Note: the PDK is modified. The flow below ran on ASAP7 with modified .lib files, in which the cells' delays, pin capacitances and power were randomly rescaled. The results are therefore not those of the original ASAP7. The other PDK files (.lef, .gds, wire RC) are unchanged.

<file path="config.mk">
export PLATFORM = asap7
export DESIGN_NAME = video_timing_ctrl_flat
export DESIGN_NICKNAME = d
export VERILOG_FILES = /design/src/rtl/video_timing_ctrl_pkg.sv /design/src/rtl/video_timing_ctrl_if.sv /design/src/rtl/video_timing_ctrl_axis_counter.sv /design/src/rtl/video_timing_ctrl.sv /design/src/flat_wrapper.sv
export SDC_FILE = /design/constraint.sdc
export NUM_CORES = 1
export LEC_CHECK = 0
export BUFFER_PORTS_ARGS = -buffer_cell BUFx2_ASAP7_75t_R
export CORE_MARGIN = 1.2
export CORE_UTILIZATION = 50
export CORNER = TC
export DETAILED_ROUTE_END_ITERATION = 10
export PLACE_DENSITY = 0.81
export SLEW_MARGIN = 30
export SYNTH_ARGS = -nofsm -noshare
export SYNTH_HDL_FRONTEND = slang
export SYNTH_SLANG_ARGS = --single-unit
export TC_NLDM_LIB_FILES = /design/modified/asap7sc7p5t_AO_RVT_TT_nldm_211120.lib /design/modified/asap7sc7p5t_INVBUF_RVT_TT_nldm_220122.lib /design/modified/asap7sc7p5t_OA_RVT_TT_nldm_211120.lib /design/modified/asap7sc7p5t_SIMPLE_RVT_TT_nldm_211120.lib /design/modified/asap7sc7p5t_SEQ_RVT_TT_nldm_220123.lib
</file>
<file path="constraint.sdc">
# times in ps, capacitances in fF
create_clock -name clk -period 450 [get_ports clk]
set_input_delay 22.5 -clock clk [delete_from_list [all_inputs] [get_ports clk]]
set_output_delay 22.5 -clock clk [all_outputs]
set_load 10 [all_outputs]
</file>
<file path="src/rtl/video_timing_ctrl_pkg.sv">
// Shared types and 720p defaults for the HDMI frame scheduler.
// Phase and controller-state enums used by the counters and the top.
package video_timing_pkg;

    typedef enum logic [1:0] {ACTIVE, FP, SYNC, BP} phase_e;
    typedef enum logic {IDLE, RUN} ctrl_state_e;

    localparam int PIX_W = 24;
    localparam int CNT_W = 12;

    localparam int H_ACTIVE_720P = 1280;
    localparam int H_FP_720P     = 110;
    localparam int H_SYNC_720P   = 40;
    localparam int H_BP_720P     = 220;
    localparam int V_ACTIVE_720P = 720;
    localparam int V_FP_720P     = 5;
    localparam int V_SYNC_720P   = 5;
    localparam int V_BP_720P     = 20;

    localparam logic [PIX_W-1:0] UNDERFLOW_RGB_720P = 24'hFF00FF;

endpackage

</file>
<file path="src/rtl/video_timing_ctrl_if.sv">
// Pixel FIFO read port plus raster/pixel output bundle.
// master = the timing controller, slave = FIFO/encoder side.
interface video_timing_ctrl_if;
    import video_timing_pkg::*;

    logic             pix_empty;
    logic             pix_rd;
    logic [PIX_W-1:0] pix_data;
    logic             hsync_out;
    logic             vsync_out;
    logic             de_out;
    logic [CNT_W-1:0] x_out;
    logic [CNT_W-1:0] y_out;
    logic [PIX_W-1:0] rgb_out;
    logic             frame_start;

    modport master (
        input  pix_empty, pix_data,
        output pix_rd, hsync_out, vsync_out, de_out,
        output x_out, y_out, rgb_out, frame_start
    );

    modport slave (
        output pix_empty, pix_data,
        input  pix_rd, hsync_out, vsync_out, de_out,
        input  x_out, y_out, rgb_out, frame_start
    );

endinterface

</file>
<file path="src/rtl/video_timing_ctrl_axis_counter.sv">
// One raster axis: wrapping position counter with phase decode.
// Used once for horizontal clocks and once for vertical lines.
module timing_axis_counter
    import video_timing_pkg::*;
#(
    parameter int N_ACTIVE = 4,
    parameter int N_FP     = 2,
    parameter int N_SYNC   = 2,
    parameter int N_BP     = 2
) (
    input  logic             clk,
    input  logic             rst,
    input  logic             clr,
    input  logic             step,
    output logic [CNT_W-1:0] cnt,
    output phase_e           phase,
    output logic             last
);

    localparam int TOTAL = N_ACTIVE + N_FP + N_SYNC + N_BP;
    localparam logic [CNT_W-1:0] E_ACT  = CNT_W'(N_ACTIVE);
    localparam logic [CNT_W-1:0] E_FP   = CNT_W'(N_ACTIVE + N_FP);
    localparam logic [CNT_W-1:0] E_SYNC = CNT_W'(N_ACTIVE + N_FP + N_SYNC);
    localparam logic [CNT_W-1:0] E_LAST = CNT_W'(TOTAL - 1);

    assign last = (cnt == E_LAST);

    always_ff @(posedge clk) begin
        if (rst || clr) begin
            cnt <= '0;
        end else if (step) begin
            cnt <= last ? '0 : cnt + 1'b1;
        end
    end

    always_comb begin
        phase = BP;
        unique case (1'b1)
            (cnt < E_ACT):                   phase = ACTIVE;
            (cnt >= E_ACT  && cnt < E_FP):   phase = FP;
            (cnt >= E_FP   && cnt < E_SYNC): phase = SYNC;
            (cnt >= E_SYNC):                 phase = BP;
            default:                         phase = BP;
        endcase
    end

endmodule

</file>
<file path="src/rtl/video_timing_ctrl.sv">
// HDMI frame scheduler: raster timing, FIFO fetch look-ahead and
// underflow fill. Counters lead the registered outputs by one cycle.
module video_timing_ctrl
    import video_timing_pkg::*;
#(
    parameter int H_ACTIVE = H_ACTIVE_720P,
    parameter int H_FP     = H_FP_720P,
    parameter int H_SYNC   = H_SYNC_720P,
    parameter int H_BP     = H_BP_720P,
    parameter int V_ACTIVE = V_ACTIVE_720P,
    parameter int V_FP     = V_FP_720P,
    parameter int V_SYNC   = V_SYNC_720P,
    parameter int V_BP     = V_BP_720P,
    parameter bit HS_POL   = 1'b1,
    parameter bit VS_POL   = 1'b1,
    parameter logic [PIX_W-1:0] UNDERFLOW_RGB = UNDERFLOW_RGB_720P
) (
    input  logic clk,
    input  logic rst,
    input  logic en,
    input  logic underflow_clr,
    output logic underflow,
    video_timing_ctrl_if.master vif
);

    localparam int H_TOTAL = H_ACTIVE + H_FP + H_SYNC + H_BP;
    localparam int V_TOTAL = V_ACTIVE + V_FP + V_SYNC + V_BP;
    localparam logic [CNT_W-1:0] HA = CNT_W'(H_ACTIVE);
    localparam logic [CNT_W-1:0] VA = CNT_W'(V_ACTIVE);

    if (H_ACTIVE < 2 || H_FP < 1 || H_SYNC < 1 || H_BP < 1 ||
        V_ACTIVE < 1 || V_FP < 1 || V_SYNC < 1 || V_BP < 1 ||
        H_TOTAL > 4096 || V_TOTAL > 4096) begin : g_bad_params
        $error("video_timing_ctrl: timing parameters out of range");
    end

    ctrl_state_e      state;
    ctrl_state_e      next_state;
    logic [CNT_W-1:0] h_cnt;
    logic [CNT_W-1:0] v_cnt;
    phase_e           h_phase;
    phase_e           v_phase;
    logic             h_last;
    logic             v_last;
    logic             run;
    logic             frame_last;
    logic             restart;
    logic [CNT_W-1:0] nh;
    logic [CNT_W-1:0] nv;
    logic             next_act;
    logic             act0;
    logic             miss_q;

    timing_axis_counter #(
        .N_ACTIVE(H_ACTIVE), .N_FP(H_FP),
        .N_SYNC(H_SYNC),     .N_BP(H_BP)
    ) u_h (
        .clk(clk), .rst(rst), .clr(!run), .step(run),
        .cnt(h_cnt), .phase(h_phase), .last(h_last)
    );

    timing_axis_counter #(
        .N_ACTIVE(V_ACTIVE), .N_FP(V_FP),
        .N_SYNC(V_SYNC),     .N_BP(V_BP)
    ) u_v (
        .clk(clk), .rst(rst), .clr(!run), .step(run && h_last),
        .cnt(v_cnt), .phase(v_phase), .last(v_last)
    );

    always_ff @(posedge clk) begin
        if (rst) state <= IDLE;
        else     state <= next_state;
    end

    assign run        = (state == RUN);
    assign frame_last = run && h_last && v_last;
    assign restart    = !run || frame_last;

    always_comb begin
        next_state = state;
        case (state)
            IDLE:    if (en) next_state = RUN;
            RUN:     if (frame_last && !en) next_state = IDLE;
            default: next_state = IDLE;
        endcase
    end

    // Position the counters will hold next cycle; fetching for it now
    // lands the data in rgb_out together with its de cycle.
    always_comb begin
        nh = '0;
        nv = '0;
        if (!restart) begin
            nh = h_last ? '0 : h_cnt + 1'b1;
            nv = h_last ? v_cnt + 1'b1 : v_cnt;
        end
    end

    assign next_act   = (next_state == RUN) && (nh < HA) && (nv < VA);
    assign act0       = run && (h_phase == ACTIVE) && (v_phase == ACTIVE);
    assign vif.pix_rd = !rst && next_act && !vif.pix_empty;

    always_ff @(posedge clk) begin
        if (rst) miss_q <= 1'b0;
        else     miss_q <= next_act && vif.pix_empty;
    end

    always_ff @(posedge clk) begin
        if (rst || !run) begin
            vif.hsync_out   <= !HS_POL;
            vif.vsync_out   <= !VS_POL;
            vif.de_out      <= 1'b0;
            vif.x_out       <= '0;
            vif.y_out       <= '0;
            vif.rgb_out     <= '0;
            vif.frame_start <= 1'b0;
        end else begin
            vif.hsync_out   <= (h_phase == SYNC) ? HS_POL : !HS_POL;
            vif.vsync_out   <= (v_phase == SYNC) ? VS_POL : !VS_POL;
            vif.de_out      <= act0;
            vif.x_out       <= h_cnt;
            vif.y_out       <= v_cnt;
            vif.frame_start <= (h_cnt == '0) && (v_cnt == '0);
            if (!act0)       vif.rgb_out <= '0;
            else if (miss_q) vif.rgb_out <= UNDERFLOW_RGB;
            else             vif.rgb_out <= vif.pix_data;
        end
    end

    always_ff @(posedge clk) begin
        if (rst) underflow <= 1'b0;
        else     underflow <= (act0 && miss_q) || (underflow && !underflow_clr);
    end

endmodule

</file>
<file path="src/flat_wrapper.sv">
// flat-port wrapper written by rule: the top's interface ports become plain ports
module video_timing_ctrl_flat import video_timing_pkg::*;
#(
    parameter int H_ACTIVE = H_ACTIVE_720P,
    parameter int H_FP     = H_FP_720P,
    parameter int H_SYNC   = H_SYNC_720P,
    parameter int H_BP     = H_BP_720P,
    parameter int V_ACTIVE = V_ACTIVE_720P,
    parameter int V_FP     = V_FP_720P,
    parameter int V_SYNC   = V_SYNC_720P,
    parameter int V_BP     = V_BP_720P,
    parameter bit HS_POL   = 1'b1,
    parameter bit VS_POL   = 1'b1,
    parameter logic [PIX_W-1:0] UNDERFLOW_RGB = UNDERFLOW_RGB_720P
)
  (clk, rst, en, underflow_clr, underflow, vif_pix_empty, vif_pix_data, vif_pix_rd, vif_hsync_out, vif_vsync_out, vif_de_out, vif_x_out, vif_y_out, vif_rgb_out, vif_frame_start);
  video_timing_ctrl_if vif_i ();
  input  logic clk;
  input  logic rst;
  input  logic en;
  input  logic underflow_clr;
  output logic underflow;
  input wire logic [$bits(vif_i.pix_empty)-1:0] vif_pix_empty;
  input wire logic [$bits(vif_i.pix_data)-1:0] vif_pix_data;
  output wire logic [$bits(vif_i.pix_rd)-1:0] vif_pix_rd;
  output wire logic [$bits(vif_i.hsync_out)-1:0] vif_hsync_out;
  output wire logic [$bits(vif_i.vsync_out)-1:0] vif_vsync_out;
  output wire logic [$bits(vif_i.de_out)-1:0] vif_de_out;
  output wire logic [$bits(vif_i.x_out)-1:0] vif_x_out;
  output wire logic [$bits(vif_i.y_out)-1:0] vif_y_out;
  output wire logic [$bits(vif_i.rgb_out)-1:0] vif_rgb_out;
  output wire logic [$bits(vif_i.frame_start)-1:0] vif_frame_start;
  assign vif_i.pix_empty = vif_pix_empty;
  assign vif_i.pix_data = vif_pix_data;
  assign vif_pix_rd = vif_i.pix_rd;
  assign vif_hsync_out = vif_i.hsync_out;
  assign vif_vsync_out = vif_i.vsync_out;
  assign vif_de_out = vif_i.de_out;
  assign vif_x_out = vif_i.x_out;
  assign vif_y_out = vif_i.y_out;
  assign vif_rgb_out = vif_i.rgb_out;
  assign vif_frame_start = vif_i.frame_start;
  video_timing_ctrl #(.H_ACTIVE(H_ACTIVE), .H_FP(H_FP), .H_SYNC(H_SYNC), .H_BP(H_BP), .V_ACTIVE(V_ACTIVE), .V_FP(V_FP), .V_SYNC(V_SYNC), .V_BP(V_BP), .HS_POL(HS_POL), .VS_POL(VS_POL), .UNDERFLOW_RGB(UNDERFLOW_RGB)) u_core (.clk(clk), .rst(rst), .en(en), .underflow_clr(underflow_clr), .underflow(underflow), .vif(vif_i));
endmodule
</file>
<file path="asap7_excerpts/config.mk">
# From asap7/config.mk (excerpt)
# A value set with ?= is a default, which the design's own settings replace.
export DONT_USE_CELLS          = *x1p*_ASAP7* *xp*_ASAP7*
export DONT_USE_CELLS          += SDF* ICG*
export IO_PLACER_H             ?= M4
export IO_PLACER_V             ?= M5
export PLACE_DENSITY ?= 0.60
export MIN_ROUTING_LAYER       ?= M2
export MIN_CLK_ROUTING_LAYER   ?= M4
export MAX_ROUTING_LAYER       ?= M7
</file>
<file path="asap7_excerpts/tech.lef">
# From asap7/lef/asap7_tech_1x_201209.lef (excerpt)
LAYER M1
  TYPE ROUTING ;
  DIRECTION VERTICAL ;
  PITCH 0.036 ;
  WIDTH 0.018 ;
END M1
LAYER M2
  TYPE ROUTING ;
  DIRECTION HORIZONTAL ;
  WIDTH 0.018 ;
  PITCH 0.045 0.036 ;
END M2
LAYER M3
  TYPE ROUTING ;
  DIRECTION VERTICAL ;
  PITCH 0.036 ;
  WIDTH 0.018 ;
END M3
LAYER M4
  TYPE ROUTING ;
  DIRECTION HORIZONTAL ;
  PITCH 0.048 ;
  WIDTH 0.024 ;
END M4
LAYER M5
  TYPE ROUTING ;
  DIRECTION VERTICAL ;
  PITCH 0.048 ;
  WIDTH 0.024 ;
END M5
LAYER M6
  TYPE ROUTING ;
  DIRECTION HORIZONTAL ;
  PITCH 0.064 ;
  WIDTH 0.032 ;
END M6
LAYER M7
  TYPE ROUTING ;
  DIRECTION VERTICAL ;
  PITCH 0.064 ;
  WIDTH 0.032 ;
  TYPE ROUTING ;
  DIRECTION VERTICAL ;
END M7
# From asap7/lef/asap7sc7p5t_28_R_1x_220121a.lef (excerpt)
SITE asap7sc7p5t
  CLASS CORE ;
  SIZE 0.054 BY 0.270 ;
END asap7sc7p5t
</file>
<file path="asap7_excerpts/setRC.tcl">
# From asap7/setRC.tcl (excerpt)
# Resistance in kohm and capacitance in fF, per um of wire. Final timing uses extracted values instead.
set_layer_rc -layer M2 -resistance 4.62311E-02 -capacitance 1.84542E-01
set_layer_rc -layer M3 -resistance 3.63251E-02 -capacitance 1.53955E-01
set_layer_rc -layer M4 -resistance 2.03083E-02 -capacitance 1.89434E-01
set_layer_rc -layer M5 -resistance 1.93005E-02 -capacitance 1.71593E-01
set_layer_rc -layer M6 -resistance 1.18619E-02 -capacitance 1.76146E-01
set_layer_rc -layer M7 -resistance 1.25311E-02 -capacitance 1.47030E-01
set_wire_rc -signal -resistance 3.23151E-02 -capacitance 1.73323E-01
set_wire_rc -clock -resistance 5.13971E-02 -capacitance 1.44549E-01
</file>
<file path="asap7_excerpts/modified/cells.lib">
/* modified .lib (not the original values) */
/* Excerpt of the modified library that the flow read. It holds, for a selection of cell families,
   the type with the most total area after synthesis of the first run. Some cells of the worst setup
   path after synthesis of the first run are included. Delay tables are given for some arcs of that
   path, cut to the rows and columns near its slews and loads. Where several tables fit an arc's
   edges, the slowest sets its delay; tables that set no delay on this path are left out. The other
   tables are samples, cut to their first index points. Units and nominal conditions, the same in
   each file, are given once. Other cells, attributes and tables are omitted. */
/* /design/modified/asap7sc7p5t_AO_RVT_TT_nldm_211120.lib (modified) */
library (asap7sc7p5t_AO_RVT_TT_nldm_211120) {
  delay_model : table_lookup;
  capacitive_load_unit (1,ff);
  leakage_power_unit : "1pW";
  time_unit : "1ps";
  voltage_unit : "1V";
  nom_voltage : 0.7;
  lu_table_template (delay_template_7x7_x1) {
    variable_1 : input_net_transition;
    variable_2 : total_output_net_capacitance;
  }
  cell (AO21x1_ASAP7_75t_R) {
    area : 0.08748;
    leakage_power () {
      value : 90.9998;
    }
    pin (Y) {
      direction : output;
      function : "(A1 * A2) + (B)";
    }
    pin (A1) {
      direction : input;
      capacitance : 0.494862;
      rise_capacitance : 0.494862;
      fall_capacitance : 0.487256;
    }
    pin (A2) {
      direction : input;
      capacitance : 0.507318;
      rise_capacitance : 0.507318;
      fall_capacitance : 0.506953;
    }
    pin (B) {
      direction : input;
      capacitance : 0.507956;
      rise_capacitance : 0.502414;
      fall_capacitance : 0.507956;
    }
  }
  cell (AO32x1_ASAP7_75t_R) {
    area : 0.11664;
    pin (Y) {
      direction : output;
      function : "(A1 * A2 * A3) + (B1 * B2)";
      timing () {
        related_pin : "A2";
        timing_sense : positive_unate;
        timing_type : combinational;
        when : "(A1 * A3 * B1 * !B2)";
        cell_fall (delay_template_7x7_x1) {
          index_1 ("10, 20");
          index_2 ("1.44, 2.88, 5.76");
          values ( \
            "46.7218, 54.8863, 69.2701", \
            "50.4338, 58.5824, 72.9746" \
          );
        }
      }
    }
    pin (A1) {
      direction : input;
      capacitance : 0.447135;
      rise_capacitance : 0.443675;
      fall_capacitance : 0.447135;
    }
    pin (A2) {
      direction : input;
      capacitance : 0.371016;
      rise_capacitance : 0.371016;
      fall_capacitance : 0.367732;
    }
    pin (A3) {
      direction : input;
      capacitance : 0.414141;
      rise_capacitance : 0.414141;
      fall_capacitance : 0.410335;
    }
    pin (B1) {
      direction : input;
      capacitance : 0.394315;
      rise_capacitance : 0.394315;
      fall_capacitance : 0.394303;
    }
    pin (B2) {
      direction : input;
      capacitance : 0.357008;
      rise_capacitance : 0.357008;
      fall_capacitance : 0.351972;
    }
  }
}
/* /design/modified/asap7sc7p5t_INVBUF_RVT_TT_nldm_220122.lib (modified) */
library (asap7sc7p5t_INVBUF_RVT_TT_nldm_211120) {
  lu_table_template (delay_template_7x7_x1) {
    variable_1 : input_net_transition;
    variable_2 : total_output_net_capacitance;
  }
  power_lut_template (power_template_7x7_x1) {
    variable_1 : input_transition_time;
    variable_2 : total_output_net_capacitance;
  }
  cell (BUFx2_ASAP7_75t_R) {
    area : 0.0729;
    leakage_power () {
      value : 105.048;
    }
    pin (Y) {
      direction : output;
      function : "A";
    }
    pin (A) {
      direction : input;
      capacitance : 0.65182;
      rise_capacitance : 0.65182;
      fall_capacitance : 0.651761;
    }
  }
  cell (BUFx6f_ASAP7_75t_R) {
    area : 0.1458;
    pin (Y) {
      direction : output;
      function : "A";
      timing () {
        related_pin : "A";
        timing_sense : positive_unate;
        timing_type : combinational;
        cell_fall (delay_template_7x7_x1) {
          index_1 ("10, 20, 40");
          index_2 ("2.88, 5.76");
          values ( \
            "25.8213, 29.1069", \
            "31.0402, 34.2792", \
            "39.8196, 43.2194" \
          );
        }
      }
    }
    pin (A) {
      direction : input;
      capacitance : 1.4675;
      rise_capacitance : 1.46606;
      fall_capacitance : 1.4675;
    }
  }
  cell (INVx1_ASAP7_75t_R) {
    area : 0.04374;
    leakage_power () {
      value : 40.927;
    }
    pin (Y) {
      direction : output;
      function : "!A";
      timing () {
        related_pin : "A";
        timing_sense : negative_unate;
        timing_type : combinational;
        cell_rise (delay_template_7x7_x1) {
          index_1 ("5, 10, 20");
          index_2 ("0.72, 1.44, 2.88");
          values ( \
            "9.18651, 13.0889, 20.7154", \
            "11.5701, 15.4491, 23.0262", \
            "15.419, 20.3072, 28.1489" \
          );
        }
      }
      internal_power () {
        related_pin : "A";
        rise_power (power_template_7x7_x1) {
          index_1 ("5, 10, 20");
          index_2 ("0.72, 1.44");
          values ( \
            "0.065651, 0.0673688", \
            "0.062768, 0.0643885", \
            "0.0617571, 0.0627815" \
          );
        }
      }
    }
    pin (A) {
      direction : input;
      capacitance : 0.607529;
      rise_capacitance : 0.607529;
      fall_capacitance : 0.607254;
    }
  }
}
/* /design/modified/asap7sc7p5t_OA_RVT_TT_nldm_211120.lib (modified) */
library (asap7sc7p5t_OA_RVT_TT_nldm_211120) {
  lu_table_template (delay_template_7x7_x1) {
    variable_1 : input_net_transition;
    variable_2 : total_output_net_capacitance;
  }
  power_lut_template (power_template_7x7_x1) {
    variable_1 : input_transition_time;
    variable_2 : total_output_net_capacitance;
  }
  cell (OA21x2_ASAP7_75t_R) {
    area : 0.10206;
    leakage_power () {
      value : 168.931;
    }
    pin (Y) {
      direction : output;
      function : "(A1 * B) + (A2 * B)";
      timing () {
        related_pin : "A1";
        timing_sense : positive_unate;
        timing_type : combinational;
        cell_rise (delay_template_7x7_x1) {
          index_1 ("5, 10");
          index_2 ("1.44, 2.88, 5.76");
          values ( \
            "18.7211, 21.9943, 27.6755", \
            "20.0709, 23.3419, 29.0161" \
          );
        }
      }
      internal_power () {
        related_pin : "B";
        when : "(!A1 * A2)";
        rise_power (power_template_7x7_x1) {
          index_1 ("5, 10");
          index_2 ("1.44, 2.88, 5.76");
          values ( \
            "0.123575, 0.129547, 0.135606", \
            "0.120941, 0.126732, 0.132946" \
          );
        }
      }
    }
    pin (A1) {
      direction : input;
      capacitance : 0.515856;
      rise_capacitance : 0.508845;
      fall_capacitance : 0.515856;
    }
    pin (A2) {
      direction : input;
      capacitance : 0.543949;
      rise_capacitance : 0.543049;
      fall_capacitance : 0.543949;
    }
    pin (B) {
      direction : input;
      capacitance : 0.532568;
      rise_capacitance : 0.532568;
      fall_capacitance : 0.525553;
    }
  }
}
/* /design/modified/asap7sc7p5t_SIMPLE_RVT_TT_nldm_211120.lib (modified) */
library (asap7sc7p5t_SIMPLE_RVT_TT_nldm_211120) {
  lu_table_template (delay_template_7x7_x1) {
    variable_1 : input_net_transition;
    variable_2 : total_output_net_capacitance;
  }
  cell (AND2x2_ASAP7_75t_R) {
    area : 0.08748;
    leakage_power () {
      value : 224.679;
    }
    pin (Y) {
      direction : output;
      function : "(A * B)";
    }
    pin (A) {
      direction : input;
      capacitance : 0.647657;
      rise_capacitance : 0.647657;
      fall_capacitance : 0.629938;
    }
    pin (B) {
      direction : input;
      capacitance : 0.705271;
      rise_capacitance : 0.704874;
      fall_capacitance : 0.705271;
    }
  }
  cell (AND3x2_ASAP7_75t_R) {
    area : 0.10206;
    pin (Y) {
      direction : output;
      function : "(A * B * C)";
      timing () {
        related_pin : "B";
        timing_sense : positive_unate;
        timing_type : combinational;
        cell_fall (delay_template_7x7_x1) {
          index_1 ("20, 40");
          index_2 ("2.88, 5.76, 11.52");
          values ( \
            "23.3157, 28.0324, 36.7385", \
            "29.0519, 33.8309, 42.6748" \
          );
        }
      }
    }
    pin (A) {
      direction : input;
      capacitance : 0.791214;
      rise_capacitance : 0.789482;
      fall_capacitance : 0.791214;
    }
    pin (B) {
      direction : input;
      capacitance : 0.738079;
      rise_capacitance : 0.738079;
      fall_capacitance : 0.722754;
    }
    pin (C) {
      direction : input;
      capacitance : 0.782713;
      rise_capacitance : 0.782713;
      fall_capacitance : 0.7663;
    }
  }
  cell (NAND2x1_ASAP7_75t_R) {
    area : 0.08748;
    leakage_power () {
      value : 135.941;
    }
    pin (Y) {
      direction : output;
      function : "(!A) + (!B)";
      timing () {
        related_pin : "A";
        timing_sense : negative_unate;
        timing_type : combinational;
        cell_rise (delay_template_7x7_x1) {
          index_1 ("5, 10, 20");
          index_2 ("0.72, 1.44");
          values ( \
            "8.92431, 11.4735", \
            "10.3995, 13.0324", \
            "13.5456, 16.1289" \
          );
        }
      }
    }
    pin (A) {
      direction : input;
      capacitance : 1.31694;
      rise_capacitance : 1.31694;
      fall_capacitance : 1.26878;
    }
    pin (B) {
      direction : input;
      capacitance : 1.31714;
      rise_capacitance : 1.31516;
      fall_capacitance : 1.31714;
    }
  }
  cell (NOR2x1_ASAP7_75t_R) {
    area : 0.08748;
    leakage_power () {
      value : 59.9058;
    }
    pin (Y) {
      direction : output;
      function : "(!A * !B)";
      timing () {
        related_pin : "A";
        timing_sense : negative_unate;
        timing_type : combinational;
        cell_rise (delay_template_7x7_x1) {
          index_1 ("5, 10");
          index_2 ("0.72, 1.44");
          values ( \
            "7.88173, 10.2644", \
            "9.15863, 11.5601" \
          );
        }
      }
    }
    pin (A) {
      direction : input;
      capacitance : 0.881197;
      rise_capacitance : 0.848094;
      fall_capacitance : 0.881197;
    }
    pin (B) {
      direction : input;
      capacitance : 0.895118;
      rise_capacitance : 0.895118;
      fall_capacitance : 0.892945;
    }
  }
  cell (OR4x1_ASAP7_75t_R) {
    area : 0.10206;
    leakage_power () {
      value : 75.5029;
    }
    pin (Y) {
      direction : output;
      function : "(A) + (B) + (C) + (D)";
      timing () {
        related_pin : "D";
        timing_sense : positive_unate;
        timing_type : combinational;
        cell_fall (delay_template_7x7_x1) {
          index_1 ("5, 10");
          index_2 ("0.72, 1.44, 2.88");
          values ( \
            "34.8403, 38.7076, 44.9765", \
            "35.8004, 39.6557, 45.9237" \
          );
        }
      }
    }
    pin (A) {
      direction : input;
      capacitance : 0.560404;
      rise_capacitance : 0.560404;
      fall_capacitance : 0.556948;
    }
    pin (B) {
      direction : input;
      capacitance : 0.518744;
      rise_capacitance : 0.50861;
      fall_capacitance : 0.518744;
    }
    pin (C) {
      direction : input;
      capacitance : 0.51491;
      rise_capacitance : 0.504807;
      fall_capacitance : 0.51491;
    }
    pin (D) {
      direction : input;
      capacitance : 0.533198;
      rise_capacitance : 0.521504;
      fall_capacitance : 0.533198;
    }
  }
  cell (XNOR2x2_ASAP7_75t_R) {
    area : 0.16038;
    leakage_power () {
      value : 253.095;
    }
    pin (Y) {
      direction : output;
      function : "(A * B) + (!A * !B)";
      timing () {
        related_pin : "A";
        timing_sense : positive_unate;
        timing_type : combinational;
        when : "B";
        cell_rise (delay_template_7x7_x1) {
          index_1 ("5, 10");
          index_2 ("1.44, 2.88, 5.76");
          values ( \
            "18.769, 21.9366, 27.3763", \
            "19.7586, 22.9258, 28.3665" \
          );
        }
      }
    }
    pin (A) {
      direction : input;
      capacitance : 0.87539;
      rise_capacitance : 0.871554;
      fall_capacitance : 0.87539;
    }
    pin (B) {
      direction : input;
      capacitance : 0.846313;
      rise_capacitance : 0.846313;
      fall_capacitance : 0.752193;
    }
  }
}
/* /design/modified/asap7sc7p5t_SEQ_RVT_TT_nldm_220123.lib (modified) */
library (asap7sc7p5t_SEQ_RVT_TT_nldm_220123) {
  lu_table_template (delay_template_7x7) {
    variable_1 : input_net_transition;
    variable_2 : total_output_net_capacitance;
  }
  power_lut_template (passive_power_template_7x1) {
    variable_1 : input_transition_time;
  }
  cell (DFFHQNx1_ASAP7_75t_R) {
    area : 0.2916;
    leakage_power () {
      value : 257.305;
    }
    pin (QN) {
      direction : output;
      function : "IQN";
      timing () {
        related_pin : "CLK";
        timing_sense : non_unate;
        timing_type : rising_edge;
        cell_fall (delay_template_7x7) {
          index_1 ("5, 10, 20");
          index_2 ("2.88, 5.76");
          values ( \
            "88.4173, 107.057", \
            "91.0247, 109.665", \
            "95.9315, 114.576" \
          );
        }
      }
    }
    pin (CLK) {
      direction : input;
      capacitance : 0.422515;
      rise_capacitance : 0.422276;
      fall_capacitance : 0.422515;
      internal_power () {
        when : "(!D * !QN)";
        fall_power (passive_power_template_7x1) {
          index_1 ("5, 10, 20");
          values ( \
            "0.52793, 0.524773, 0.519346" \
          );
        }
      }
    }
    pin (D) {
      direction : input;
      capacitance : 0.497352;
      rise_capacitance : 0.497352;
      fall_capacitance : 0.494578;
    }
    ff (IQN,IQNN) {
      clocked_on : "CLK";
      next_state : "!D";
    }
  }
}
</file>
The following results are with the modified .lib, not the original.
# Word level (Yosys, flattened, before mapping)
# Index checks and enable logic that the tools add are counted.
# word_totals
reg_bits	79
# classes
eq_ne	4
addsub	2
n_mux	13
bitwise	2
n_reduce_logical	31
n_lt_le_gt_ge	12
# ops
cell	count
12-bit two-way mux	5
12-bit by 10-bit < comparator with 1-bit output (second input constant)	4
12-bit by 11-bit < comparator with 1-bit output (second input constant)	4
12-bit by 1-bit adder with 12-bit output (second input constant)	2
12-bit by 10-bit >= comparator with 1-bit output (second input constant)	2
12-bit by 11-bit >= comparator with 1-bit output (second input constant)	2
12-bit zero test	2
24-bit two-way mux	1
1-bit logical AND	17
12-bit by 10-bit equality test with 1-bit output (second input constant)	1
12-bit by 11-bit equality test with 1-bit output (second input constant)	1
2-bit case mux with 3 select lines	2
1-bit zero test	5
2-bit equality test (second input constant)	2
2-bit zero test	2
1-bit two-way mux	4
1-bit logical OR	3
3-bit OR reduction	1
1-bit inverter	2
1-bit case mux with 2 select lines	1
2-bit OR reduction	1

# Logic depth before layout (Yosys ltp)
# Gate-level depths: netlist of the first run.
# depth
ltp_word	10
depth_mapped	7
ltp_nobuf	6

# Cells and area by module
# A second synthesis of the first run with hierarchy kept.
# unflattened
hier_cells	378
hier_area_um2	48.537
# by_module_without_submodules
mod	area_each_um2	n_inst	cells_per_inst
video_timing_ctrl	28.387	1	213
timing_axis_counter at u_core.u_v	10.323	1	85
timing_axis_counter at u_core.u_h	9.827	1	80

# Least setup slack after synthesis of the first run
# No wires, ideal clock.
# synth_timing
kind	register to output
from	reg u_core.u_h.cnt[4]
to	out vif_pix_rd
path_slack_ps	62.7
path_stages_with_launch	8
arrival_time_ps	364.8
path_cell_list	DFFHQNx1 > OR5x1 > BUFx6f > OR3x1 > AND3x1 > OR4x1 > AO32x1 > AND3x2
# synth_via
elab_chain_len	10
elab_cells_between_ends	18
# synth_lines
item	line	rtl
start, declared	video_timing_ctrl_axis_counter.sv:15	output logic [CNT_W-1:0] cnt,
start signal, assigned	video_timing_ctrl_axis_counter.sv:32	cnt <= last ? '0 : cnt + 1'b1;
branches (longest 7 deep; another with 12-bit by 1-bit adder with 12-bit output)	-	
1-bit logical AND *	video_timing_ctrl.sv:99	assign next_act = (next_state == RUN) && (nh < HA) && (nv < VA);
1-bit logical AND * (2 in a row)	video_timing_ctrl.sv:101	assign vif.pix_rd = !rst && next_act && !vif.pix_empty;
end, declared	flat_wrapper.sv:25	output wire logic [$bits(vif_i.pix_rd)-1:0] vif_pix_rd;
# Mark *: on every way between the ends.

# Worst setup path after layout of the first run
# layout_timing
from	reg u_core.u_v.cnt[2]
to	out vif_pix_rd
# layout_via
elab_chain_len	9
elab_cells_between_ends	16
# layout_lines
item	line
start, declared	video_timing_ctrl_axis_counter.sv:15
start signal, assigned	video_timing_ctrl_axis_counter.sv:32
branches (longest 6 deep; another with 12-bit by 1-bit adder with 12-bit output)	-
1-bit logical AND *	video_timing_ctrl.sv:99
1-bit logical AND * (2 in a row)	video_timing_ctrl.sv:101
# Marked as above.

# The excerpt's cells in the synthesized netlist of the first run
# synth_cell_usage
cell_type	count	area_um2
DFFHQNx1	79	23.036
INVx1	69	3.018
OA21x2	26	2.654
AND2x2	22	1.925
NOR2x1	20	1.750
AO21x1	10	0.875
BUFx2	11	0.802
XNOR2x2	5	0.802
NAND2x1	9	0.787
OR4x1	7	0.714
BUFx6f	3	0.437
AO32x1	3	0.350
AND3x2	2	0.204
types not in the excerpt (22)	82	9.171
all cells	348	46.525

# Slew, load and delay along the worst setup path after synthesis of the first run
# No wires, ideal clock.
# synth_path_start
kind	register to output
launch_clock_arrival_ps	0.0
# synth_arcs
cell_type	arc	edges	input_slew_ps	output_load_fF	arc_delay_ps	t_out_ps
DFFHQNx1	CLK->QN	rise->fall	0.0	5.02	99.7	99.7
OR5x1	E->Y	fall->fall	72.7	1.47	57.3	157.0
BUFx6f	A->Y	fall->fall	21.7	4.82	34.0	191.0
OR3x1	C->Y	fall->fall	15.2	2.83	37.5	228.5
AND3x1	C->Y	fall->fall	25.6	0.53	19.6	248.1
OR4x1	D->Y	fall->fall	8.4	0.37	33.6	281.7
AO32x1	A2->Y	fall->fall	12.0	1.45	47.5	329.2
AND3x2	B->Y	fall->fall	24.0	10.00	35.6	364.8
# synth_capture
arrival_time_ps	364.8
required_time_ps	427.5
path_slack_ps	62.7

The following results are with the modified .lib, not the original.
==> results of run 1 <==
==> synth_stat cells (7+ instances only) <==
| cell type | count |
|---|---|
| OR3x1 | 8 |
| AND2x2 | 22 |
| NOR2x1 | 20 |
| DFFHQNx1 | 79 |
| AO21x1 | 10 |
| AND3x1 | 18 |
| NAND2x1 | 9 |
| OA21x2 | 26 |
| BUFx2 | 11 |
| INVx1 | 69 |
| OR4x1 | 7 |
==> layer usage <==
layer	GRT usage, %	vias to the layer above	share of wire, %
M7	0	-	0
M6	0	0	0
M5	2.565	0	2.7
M4	2.677	40	11
M3	19.97	308	49
M2	21.36	2037	37
M1	-	1544	-
==> state kept, by name, indices dropped and copies added (netlist names) <==
name,count
u_core.vif.rgb_out,24
u_core.u_h.cnt,12
u_core.u_v.cnt,12
u_core.vif.x_out,12
u_core.vif.y_out,12
u_core.miss_q,1
u_core.run,1
u_core.underflow,1
u_core.vif.de_out,1
u_core.vif.frame_start,1
u_core.vif.hsync_out,1
u_core.vif.vsync_out,1
==> worst paths after layout <==
path | startpoint | to | slack (ps) | depth (start not counted)
setup reg to reg | u_core.u_v.cnt[2]$_SDFFE_PP0P_ | u_core.miss_q$_SDFF_PP0_ | 53 | 7
setup / recovery | u_core.u_v.cnt[2]$_SDFFE_PP0P_ | vif_pix_rd | -72 | 7
hold reg to reg | u_core.u_h.cnt[8]$_SDFFE_PP0P_ | u_core.vif.x_out[8]$_SDFF_PP0_ | 91 | 1
hold / removal | vif_pix_empty | u_core.miss_q$_SDFF_PP0_ | 6 | 5
==> timing repair <==
action / 4_1_cts / 5_1_grt
endpoints found under the hold margin: 50 / 5
pin swaps: 11 / 2
resized for setup: 6 / 1
hold buffers: 87 / 5
setup endpoints to repair: 1 / 1
setup buffers: 16 / 3
==> critical path: cells and delay by family (launching register included) <==
| kind | cells | cell delay [ps] |
|---|---|---|
| and+or+nand+nor | 4 | 178 |
| DFF | 1 | 118 |
| AOI/OAI and AO/OA | 2 | 61 |
| buffers and inverters | 1 | 34 |
==> final cells by class <==
type | count | area (um2)
inverter | 69 | 3.033
sequential | 79 | 23.08
clock buffer | 12 | 1.006
fill | 379 | 25.75
tap | 70 | 2.041
clock inverter | 3 | 0.2479
timing repair buffer | 213 | 16.23
multi-input combinational | 183 | 18.94
==> where the power goes <==
part | switching, mW | leakage [nW] | internal, mW
registers | 0.00183 | 19.7 | 0.193
clock network | 0.0698 | 1.01 | 0.0207
logic | 0.0270 | 43.6 | 0.0132
==> cells by family (layout without fill, tap and decap cells) <==
group,after synthesis,after routing,share of synthesized area [%]
buffers and inverters,86,297,9.777
xor gates and xnor gates,8,8,2.758
AOI/OAI and AO/OA,60,60,14.42
and+or+nand+nor,115,115,23.53
DFF,79,79,49.51
==> out/metrics.json, run 1 <==
{
  "timing": {
    "timing_worst_slew_pin_value_ps": 145.4,
    "slew_headroom_pct": 54.56,
    "report.final.slew_viol_count": 0,
    "setup-tns-final_ps": -72.11,
    "setup_slack_ps": -72.11,
    "final_clock_period_utilization_by_the_worst_path_pct": 116.0,
    "worst_hold_slack_ps": 6.009,
    "setup-violations-final": 1,
    "grt_setup_unrepaired": "yes",
    "clock.fmax_mhz": 1915,
    "timing_hold_violations_final": 0,
    "timing.clock.skew_ps": 11.04,
    "period_needed_ps": 522.1
  },
  "synth": {
    "ys_async_sr_fraction_pct": 0,
    "synth_sequential_area_ratio_pct": 49.51,
    "yosys_warnings": 1,
    "ys_flop_type": "DFFHQNx1",
    "netlist-cell-type-count": 35,
    "synth_top_area_share_pct": 49.51,
    "ys_ff_latch": 79,
    "synthesis.area_per_instance_um2": 0.1337,
    "ys_top_cells_by_area": "DFFHQNx1 50%, INVx1 6.5%, OA21x2 5.7%",
    "netlist_area_um2": 46.53,
    "netlist.top_cell.by_area": "DFFHQNx1",
    "synthesis.instances": 348,
    "synth_nets": 377
  },
  "cells_and_area": {
    "final_core_util_pct": 71.49,
    "drive_gt1_share_pct": 55.28,
    "final_cell_area_um2": 64.57,
    "final_net_count": 584,
    "areaGrowthSynthToFinish_pct": 38.80,
    "layout.cells.most_common_list": "182 x BUFx2, 76 x DFFHQNx1, 68 x INVx1",
    "antenna_cells": 0,
    "layout_commonest_cell": "BUFx2",
    "final_cells": 629
  },
  "pwr": {
    "cellPowerDensity_nw_per_um2": 5043,
    "total_power_mw": 0.3256,
    "vdd.ir_drop.worst_uv": 1739,
    "total_leakage_power_nw": 64.31
  },
  "floorplanning": {
    "die_width_um": 12.05,
    "top_level_ports": 83,
    "placement_rows": 35,
    "floorplan.die.height_um": 12.05,
    "core-area_um2": 90.32,
    "floorplan.initialDensity_pct": 51.51,
    "die_area_um2": 145.1
  },
  "global_routing": {
    "grt_first_pass_wirelength_um": 1829,
    "grt_start_max_net_pins": 27,
    "grt_pass1_vias": 3727,
    "globalRouteOverflowTotal": 0,
    "grt.total_usage_pct": 9.622
  },
  "run_status": {
    "run_status": "finished with violations",
    "violations": "setup timing"
  },
  "critical_path": {
    "worst-endpoint-arrival_ps": 500,
    "critPathLaunchType": "flip-flop",
    "worst_ep_required_time_ps": 428,
    "worst-setup-path-type": "reg -> out",
    "critical-path-slowest-cell": "DFFHQNx1",
    "ordered_list_of_cells_on_the_worst_path": "OR4x1, OR3x1, OR5x2, OAI22x1, AO32x1, AND3x2, BUFx6f",
    "timing.critical_path.slowest_cell_delay_ps": 118,
    "end_kind": "output port",
    "worstPathMaxFanout": 5
  },
  "clocking": {
    "tritoncts.num_buffers": 9,
    "insertion_delay_ps": 106,
    "clock_path_buffers": 2,
    "ctsHtreeMaxLevel": 3,
    "clk_pin_slew_ps": 58,
    "clock_sinks": 79,
    "clockRootBuffer": "BUFx2",
    "cts_tree": "done"
  },
  "placed_design": {
    "port-buffer-count": 82,
    "worst_slack_at_placement_ps": 23.01,
    "place_congestion": 0.5408,
    "placedCellCount": 503,
    "area_after_dpl_um2": 54.76,
    "detailed_place_hpwl_um": 680.3
  },
  "routing": {
    "route.detailed.wl_per_inst_um": 1.857,
    "detail_route.wirelength_um": 1168,
    "drt-m2-wl_um": 433,
    "via_count": 3929,
    "m3_wirelength_um": 578,
    "detail-route-antenna-nets": 0,
    "vias_per_cell": 6.246,
    "route.detailed.drc": 0,
    "firstDrtPassIters": 4,
    "m4RoutedLength_um": 123,
    "drt_iter0_markers": 128
  },
  "hold_path": {
    "min-delay-path-class": "in -> reg"
  },
  "job": {
    "maxCapViolations": 0
  }
}
(Power assumes the default switching activity.)
==> inputs of run 2 (changes only) <==
BUFFER_PORTS_ARGS = default   (was -buffer_cell BUFx2_ASAP7_75t_R)
DONT_BUFFER_PORTS = 1   (was default)
GPL_ROUTABILITY_DRIVEN = 0   (was default)
PLACE_DENSITY = 0.73   (was 0.81)
TNS_END_PERCENT = 5   (was default)
The following results are with the modified .lib, not the original.
==> out/metrics.json, run 2 (synthesis gave the netlist of run 1 again) <==
{
  "run_status": {
    "run_status": "finished with violations",
    "violations": "setup timing"
  },
  "clocking": {
    "tritoncts.num_buffers": {"value": 9, "change": "unchanged"},
    "ctsHtreeMaxLevel": {"value": 3, "change": "unchanged"},
    "insertion_delay": {"value": 105, "unit": "ps", "change": "about the same"},
    "clock_path_buffers": {"value": 2, "change": "unchanged"},
    "clk_pin_slew": {"value": 56, "unit": "ps", "change": "-3 ps"},
    "clockRootBuffer": "BUFx2",
    "cts_tree": "done",
    "clock_sinks": {"value": 79, "change": "unchanged"}
  },
  "cells_and_area": {
    "layout_commonest_cell": "BUFx2",
    "final_net_count": {"value": 515, "change": "-12%"},
    "final_cells": {"value": 561, "change": "-11%"},
    "layout.cells.most_common_list": "127 x BUFx2, 71 x DFFHQNx1, 70 x INVx1",
    "final_cell_area": {"value": 59.47, "unit": "um2", "change": "-7.9%"},
    "drive_gt1_share": {"value": 49.90, "unit": "%", "change": "-5.4 points"},
    "final_core_util": {"value": 65.84, "unit": "%", "change": "-5.6 points"},
    "areaGrowthSynthToFinish_pct": 27.83,
    "largest-register": "u_core.vif.rgb_out",
    "antenna_cells": {"value": 0, "change": "unchanged"},
    "largest_register_ff_count": {"value": 24, "change": "unchanged"}
  },
  "routing": {
    "route.detailed.wl_per_inst": {"value": 1.925, "unit": "um", "change": "+3.7%"},
    "detail-route-antenna-nets": {"value": 0, "change": "unchanged"},
    "vias_per_cell": {"value": 6.371, "change": "+2.0%"},
    "detail_route.wirelength": {"value": 1080, "unit": "um", "change": "-7.5%"},
    "route.detailed.drc": {"value": 0, "change": "unchanged"},
    "via_count": {"value": 3574, "change": "-9.0%"},
    "firstDrtPassIters": {"value": 4, "change": "unchanged"},
    "drt_iter0_markers": {"value": 97, "change": "-24%"}
  },
  "critical_path": {
    "worst_ep_required_time": {"value": 428, "unit": "ps", "change": "about the same"},
    "worst-endpoint-arrival": {"value": 485, "unit": "ps", "change": "-14 ps"},
    "reg2reg_slack": {"value": 14, "unit": "ps", "change": "-39 ps"},
    "critical-path-slowest-cell": "DFFHQNx1",
    "worstPathMaxFanout": {"value": 7, "change": "+2"},
    "path_buf_inv": {"value": 1, "change": "unchanged"},
    "ordered_list_of_cells_on_the_worst_path": "INVx1, AND5x1, AND4x2, AOI211x1, AO32x1, AND3x4",
    "critPathLaunchType": "flip-flop",
    "worst-setup-path-type": "reg -> out",
    "end_kind": "output port",
    "timing.critical_path.slowest_cell_delay": {"value": 99, "unit": "ps", "change": "-19 ps"},
    "crit_family": "simple AND/OR/NAND/NOR gates"
  },
  "floorplanning": {
    "core-area": {"value": 90.32, "unit": "um2", "change": "unchanged"},
    "top_level_ports": {"value": 83, "change": "unchanged"},
    "floorplan.die.height": {"value": 12.05, "unit": "um", "change": "unchanged"},
    "die_area": {"value": 145.1, "unit": "um2", "change": "unchanged"},
    "die_width": {"value": 12.05, "unit": "um", "change": "unchanged"},
    "placement_rows": {"value": 35, "change": "unchanged"},
    "floorplan.initialDensity": {"value": 51.51, "unit": "%", "change": "unchanged"}
  },
  "placed_design": {
    "placedCellCount": {"value": 412, "change": "-18%"},
    "area_after_dpl": {"value": 48.00, "unit": "um2", "change": "-12%"},
    "detailed_place_hpwl": {"value": 616.2, "unit": "um", "change": "-9.4%"},
    "worst_slack_at_placement": {"value": 54.98, "unit": "ps", "change": "+31.97 ps"},
    "port-buffer-count": {"value": 0, "change": "-100%"}
  },
  "timing": {
    "timing_hold_violations_final": {"value": 0, "change": "unchanged"},
    "timing_worst_slew_pin_value": {"value": 156.2, "unit": "ps", "change": "+10.81 ps"},
    "grt_setup_unrepaired": "yes",
    "setup_slack": {"value": -57.96, "unit": "ps", "change": "+14.16 ps"},
    "report.final.slew_viol_count": {"value": 0, "change": "unchanged"},
    "final_clock_period_utilization_by_the_worst_path": {"value": 112.9, "unit": "%", "change": "-3.1 points"},
    "worst_hold_slack": {"value": 5.106, "unit": "ps", "change": "-0.9027 ps"},
    "slew_headroom": {"value": 51.18, "unit": "%", "change": "-3.4 points"},
    "setup-tns-final": {"value": -57.96, "unit": "ps", "change": "+14.16 ps"},
    "timing.clock.skew": {"value": 10.48, "unit": "ps", "change": "-0.5654 ps"},
    "clock.fmax": {"value": 1969, "unit": "MHz", "change": "+2.8%"},
    "period_needed": {"value": 508.0, "unit": "ps", "change": "-14.16 ps"},
    "setup-violations-final": {"value": 1, "change": "unchanged"}
  },
  "pwr": {
    "total_leakage_power": {"value": 57.60, "unit": "nW", "change": "-10%"},
    "cellPowerDensity": {"value": 5307, "unit": "nW/um2", "change": "+5.2%"},
    "vdd.ir_drop.worst": {"value": 1687, "unit": "uV", "change": "-3.0%"},
    "total_power": {"value": 0.3156, "unit": "mW", "change": "-3.1%"}
  },
  "global_routing": {
    "globalRouteOverflowTotal": {"value": 0, "change": "unchanged"},
    "use_m2": {"value": 19.82, "unit": "%", "change": "-1.5 points"},
    "grt_first_pass_wirelength": {"value": 1610, "unit": "um", "change": "-12%"},
    "grt_use_m4": {"value": 2.353, "unit": "%", "change": "-0.32 points"},
    "grt_start_max_net_pins": {"value": 27, "change": "unchanged"},
    "grt_pass1_vias": {"value": 3240, "change": "-13%"},
    "globalRoute.busiestLayer": "M2",
    "grt.total_usage": {"value": 8.422, "unit": "%", "change": "-1.2 points"},
    "grtUsagem3": {"value": 16.22, "unit": "%", "change": "-3.8 points"}
  },
  "job": {
    "maxCapViolations": {"value": 0, "change": "unchanged"}
  },
  "hold_path": {
    "min-delay-path-class": "in -> reg"
  }
}
[run 2: timing repair]
action | in CTS | in global routing
setup endpoints to repair | 1 | 1
setup buffers | 6 | 9
hold endpoints to repair | 76 | 8
pin swaps | 7 | 7
cloned | 0 | 0
gates resized for setup | 6 | 5
hold buffers | 102 | 16
[run 2: path summary, 6_finish.rpt]
| check | from | endpoint | cells past startpoint |
|---|---|---|---|
| max | u_core.u_v.cnt[9]$_SDFFE_PP0P_ | vif_pix_rd | 6 |
| min | vif_pix_data[12] | u_core.vif.rgb_out[12]$_SDFF_PP0_ | 5 |
| max reg2reg | u_core.u_v.cnt[9]$_SDFFE_PP0P_ | u_core.miss_q$_SDFF_PP0_ | 8 |
| min reg2reg | u_core.u_h.cnt[9]$_SDFFE_PP0P_ | u_core.vif.hsync_out$_SDFF_PP0_ | 1 |
[run 2: routing by layer]
| metal | up-vias | wire, um |
|---|---|---|
| M5 | 0 | 32 |
| M6 | 0 | 0 |
| M2 | 1842 | 440 |
| M7 | - | 0 |
| M1 | 1406 | - |
| M4 | 35 | 106 |
| M3 | 291 | 501 |
[run 2: final cells by class]
| type | count | area (um2) |
|---|---|---|
| fill | 392 | 30.85 |
| sequential | 79 | 23.15 |
| multi-input combinational | 183 | 19.17 |
| timing repair buffer | 144 | 10.94 |
| inverter | 69 | 3.033 |
| tap | 70 | 2.041 |
| clock buffer | 9 | 0.6561 |
| clock inverter | 7 | 0.4811 |
[run 2: report_power, final]
group | internal [mW] | total [mW] | switching, mW
clock network | 0.0152 | 0.0839 | 0.0687
registers | 0.193 | 0.195 | 0.00215
logic | 0.0113 | 0.0366 | 0.0252
[run 2: tightest hold or removal path: stages]
cell and delay [ps]:
BUFx2 22, BUFx2 27, BUFx2 27, AND3x1 15, BUFx2 25
==> inputs of run 3 (changes only) <==
ABC_AREA = 1   (was default)
The following results are with the modified .lib, not the original.
==> out/metrics.json, run 3 <==
{
  "run_status": {
    "run_status": "finished, final reports clean"
  },
  "synth": {
    "yosys_warnings": {"value": 1, "change": "unchanged"},
    "netlist-cell-type-count": {"value": 33, "change": "-5.7%"},
    "synth_top_area_share": {"value": 45.19, "unit": "%", "change": "-4.3 points"},
    "synthesis.area_per_instance": {"value": 0.1262, "unit": "um2", "change": "-5.6%"},
    "netlist_area": {"value": 50.97, "unit": "um2", "change": "+9.6%"},
    "ys_ff_latch": {"value": 79, "change": "unchanged"},
    "synthesis.instances": {"value": 404, "change": "+16%"},
    "ys_async_sr_fraction": {"value": 0, "unit": "%", "change": "unchanged"},
    "ys_top_cells_by_area": "DFFHQNx1 45%, INVx1 8.2%, AND2x2 6.7%",
    "synth_sequential_area_ratio": {"value": 45.19, "unit": "%", "change": "-4.3 points"},
    "netlist.top_cell.by_area": "DFFHQNx1",
    "ys_flop_type": "DFFHQNx1",
    "yosys-top-cells-count": "96 x INVx1, 79 x DFFHQNx1, 39 x AND2x2, 37 x NOR2x1",
    "post-synth-top-count-cell": "INVx1",
    "synth_nets": {"value": 433, "change": "+15%"}
  },
  "cells_and_area": {
    "layout_commonest_cell": "BUFx2",
    "largest-register": "u_core.vif.rgb_out",
    "filler_cell_count": {"value": 438, "change": "+12%"},
    "areaGrowthSynthToFinish": {"value": 27.75, "unit": "%", "change": "about the same"},
    "antenna_cells": {"value": 0, "change": "unchanged"},
    "drive_gt1_share": {"value": 49.11, "unit": "%", "change": "-0.79 points"},
    "largest_register_ff_count": {"value": 24, "change": "unchanged"},
    "final_net_count": {"value": 584, "change": "+13%"},
    "layout.cells.most_common_list": "134 x BUFx2, 93 x INVx1, 71 x DFFHQNx1",
    "final_core_util": {"value": 66.70, "unit": "%", "change": "+0.85 points"}
  },
  "clocking": {
    "clockRootBuffer": "BUFx2",
    "clock_path_buffers": {"value": 2, "change": "unchanged"},
    "cts_tree": "done",
    "insertion_delay": {"value": 104, "unit": "ps", "change": "about the same"},
    "clock_sinks": {"value": 79, "change": "unchanged"},
    "tritoncts.num_buffers": {"value": 9, "change": "unchanged"},
    "clk_pin_slew": {"value": 56, "unit": "ps", "change": "about the same"},
    "ctsHtreeMaxLevel": {"value": 3, "change": "unchanged"}
  },
  "critical_path": {
    "end_kind": "output port",
    "critical-path-slowest-cell": "DFFHQNx1",
    "rr_worst_depth": {"value": 7, "change": "-1"},
    "worst-setup-path-type": "reg -> out",
    "rr_startpoint": "u_core.u_h.cnt[10]$_SDFFE_PP0P_",
    "reg2reg_slack": {"value": 49, "unit": "ps", "change": "+35 ps"},
    "ordered_list_of_cells_on_the_worst_path": "NOR2x1, INVx4, NOR3x2, NAND2x2, OAI21x1, NAND2x1, OAI21x1, OAI21x1, OAI21x1, NOR2x2",
    "critical_path_startpoint": "u_core.u_h.cnt[10]$_SDFFE_PP0P_",
    "worst_setup_path_endpoint": "vif_pix_rd",
    "critPathLaunchType": "flip-flop",
    "crit-reg2reg-capture": "u_core.vif.rgb_out[11]$_SDFF_PP0_",
    "timing.critical_path.slowest_cell_delay": {"value": 111, "unit": "ps", "change": "+12 ps"},
    "cp_common_cell": "OAI21x1",
    "worst-endpoint-arrival": {"value": 425, "unit": "ps", "change": "-60 ps"},
    "worstPathMaxFanout": {"value": 6, "change": "-1"},
    "worst_ep_required_time": {"value": 428, "unit": "ps", "change": "about the same"}
  },
  "routing": {
    "detail_route.wirelength": {"value": 1132, "unit": "um", "change": "+4.8%"},
    "via_count": {"value": 3688, "change": "+3.2%"},
    "drt_iter0_markers": {"value": 57, "change": "-41%"},
    "route.detailed.drc": {"value": 0, "change": "unchanged"},
    "firstDrtPassIters": {"value": 3, "change": "-1"},
    "detail-route-antenna-nets": {"value": 0, "change": "unchanged"},
    "route.detailed.wl_per_inst": {"value": 1.791, "unit": "um", "change": "-7.0%"},
    "vias_per_cell": {"value": 5.835, "change": "-8.4%"}
  },
  "pwr": {
    "cellPowerDensity": {"value": 5024, "unit": "nW/um2", "change": "-5.3%"},
    "swShare": {"value": 30.00, "unit": "%", "change": "-0.45 points"},
    "total_switching_power": {"value": 0.09814, "unit": "mW", "change": "+2.1%"},
    "vdd.ir_drop.worst": {"value": 2252, "unit": "uV", "change": "+33%"},
    "total_leakage_power": {"value": 63.96, "unit": "nW", "change": "+11%"},
    "pwr-share-seq": {"value": 59.7, "unit": "%", "change": "-2.1 points"},
    "total_power": {"value": 0.3271, "unit": "mW", "change": "+3.6%"},
    "share_comb_of_total_power": {"value": 11.8, "unit": "%", "change": "+0.2 points"},
    "cellInternalPower": {"value": 0.2289, "unit": "mW", "change": "+4.3%"},
    "clkPwrFrac": {"value": 28.4, "unit": "%", "change": "+1.8 points"}
  },
  "placed_design": {
    "worst_slack_at_placement": {"value": 64.02, "unit": "ps", "change": "+9.039 ps"},
    "port-buffer-count": {"value": 0, "change": "unchanged"},
    "detailed_place_hpwl": {"value": 667.5, "unit": "um", "change": "+8.3%"}
  },
  "timing": {
    "setup-violations-final": {"value": 0, "change": "-1"},
    "clock.fmax": {"value": 2235, "unit": "MHz", "change": "+14%"},
    "timing_worst_slew_pin_value": {"value": 168.2, "unit": "ps", "change": "+11.95 ps"},
    "grt_setup_unrepaired": "yes",
    "worst_hold_slack": {"value": 6.912, "unit": "ps", "change": "+1.806 ps"},
    "report.final.slew_viol_count": {"value": 0, "change": "unchanged"},
    "final_clock_period_utilization_by_the_worst_path": {"value": 99.45, "unit": "%", "change": "-13 points"},
    "slew_headroom": {"value": 47.44, "unit": "%", "change": "-3.7 points"},
    "timing_hold_violations_final": {"value": 0, "change": "unchanged"},
    "timing.clock.skew": {"value": 9.378, "unit": "ps", "change": "-1.100 ps"},
    "setup-tns-final": {"value": 0, "unit": "ps", "change": "+57.96 ps"},
    "setup_slack": {"value": 2.497, "unit": "ps", "change": "+60.45 ps"},
    "period_needed": {"value": 447.5, "unit": "ps", "change": "-60.45 ps"}
  },
  "floorplanning": {
    "placement_rows": {"value": 36, "change": "+2.9%"},
    "top_level_ports": {"value": 83, "change": "unchanged"},
    "floorplan.die.height": {"value": 12.50, "unit": "um", "change": "+3.7%"},
    "die_area": {"value": 156.2, "unit": "um2", "change": "+7.6%"},
    "floorplan.initialDensity": {"value": 52.21, "unit": "%", "change": "+0.70 points"},
    "die_width": {"value": 12.50, "unit": "um", "change": "+3.7%"},
    "core-area": {"value": 97.63, "unit": "um2", "change": "+8.1%"}
  },
  "global_routing": {
    "grt_start_max_net_pins": {"value": 37, "change": "+37%"},
    "globalRouteOverflowTotal": {"value": 0, "change": "unchanged"},
    "grt_pass1_vias": {"value": 3523, "change": "+8.7%"},
    "grt_first_pass_wirelength": {"value": 1697, "unit": "um", "change": "+5.4%"},
    "grt.total_usage": {"value": 8.593, "unit": "%", "change": "+0.17 points"}
  },
  "hold_path": {
    "min-delay-path-class": "in -> reg"
  },
  "job": {
    "maxCapViolations": {"value": 0, "change": "unchanged"}
  }
}
==> run 3: cell count changes in the layout (fill, tap and decap cells not counted), sizes merged, moves of 6 or more <==
cell / before / now
XOR2: 3 / 9
OR4: 9 / 3
OR3: 8 / 2
INV: 76 / 103
AND2: 22 / 39
NOR2: 21 / 42
BUF: 153 / 166
NAND2: 9 / 27
NOR3: 2 / 8
==> run 3: how the worst min path moves through the flow <==
| stage | from | to | slack, ps | cells after the start |
|---|---|---|---|---|
| after global routing | vif_pix_data[0] | u_core.vif.rgb_out[0]$_SDFF_PP0_ | 0.6 | 5 |
| after floorplan | vif_pix_data[13] | u_core.vif.rgb_out[13]$_SDFF_PP0_ | 20 | 1 |
| after CTS | vif_pix_data[20] | u_core.vif.rgb_out[20]$_SDFF_PP0_ | -48 | 3 |
| after detailed placement | vif_pix_data[10] | u_core.vif.rgb_out[10]$_SDFF_PP0_ | 20 | 1 |
| final | vif_pix_empty | u_core.miss_q$_SDFF_PP0_ | 7 | 6 |
| after global placement | vif_pix_data[10] | u_core.vif.rgb_out[10]$_SDFF_PP0_ | 20 | 1 |
==> run 3: per-layer routing <==
metal | track usage, % | wire [um] | up-vias
M1 | - | - | 1522
M2 | 17.71 | 419 | 1924
M3 | 18.10 | 561 | 200
M4 | 2.737 | 110 | 42
M5 | 3.144 | 42 | 0
M6 | 0 | 0 | 0
M7 | 0 | 0 | -
==> run 3: power by group through the flow <==
stage	Combinational [mW]	Sequential, mW	Clock, mW
finish	0.0387	0.195	0.0930
global route	0.0404	0.196	0.101
CTS	0.0350	0.195	0.0938
detailed placement	0.0243	0.204	0
global placement	0.0242	0.204	0
floorplan	0.0239	0.203	0
==> run 3: cell type report <==
cell class	count	area, um2	area share [%]
timing repair buffer	153	11.62	17.85
clock buffer	13	1.123	1.724
inverter	100	4.549	6.986
sequential	79	23.15	35.56
multi-input combinational	212	22.32	34.28
clock inverter	3	0.2479	0.3807
tap	72	2.100	3.224
==> run 3: cell families after synthesis <==
| kind of cell | count (synthesis) | share of synthesized area, % |
|---|---|---|
| xor gates and xnor gates | 9 | 2.832 |
| and+or+nand+nor | 150 | 29.12 |
| buffers and inverters | 114 | 11.81 |
| AOI/OAI and AO/OA | 52 | 11.04 |
| DFF | 79 | 45.19 |
==> run 3: timing repair <==
item | CTS | global route
setup buffers | 15 | 9
endpoints found under the setup margin | 1 | 1
pin swaps | 5 | 7
gates resized for setup | 13 | 2
gates cloned | 1 | 0
hold buffers | 102 | 23
endpoints found under the hold margin | 78 | 12
==> run 3: through the flow <==
step | area [um2] | cells
global route | 65.11 | 632
global placement | 51.95 | 466
detailed placement | 51.95 | 466
CTS | 62.62 | 600
finish | 65.11 | 632
floorplan | 50.97 | 404
==> run 3: worst max-delay path, delay by kind of cell, from the launching register on <==
kind / cells / cell delay (ps)
DFF: 1 / 111
AOI/OAI and AO/OA: 4 / 62
and+or+nand+nor: 5 / 123
buffers and inverters: 1 / 18
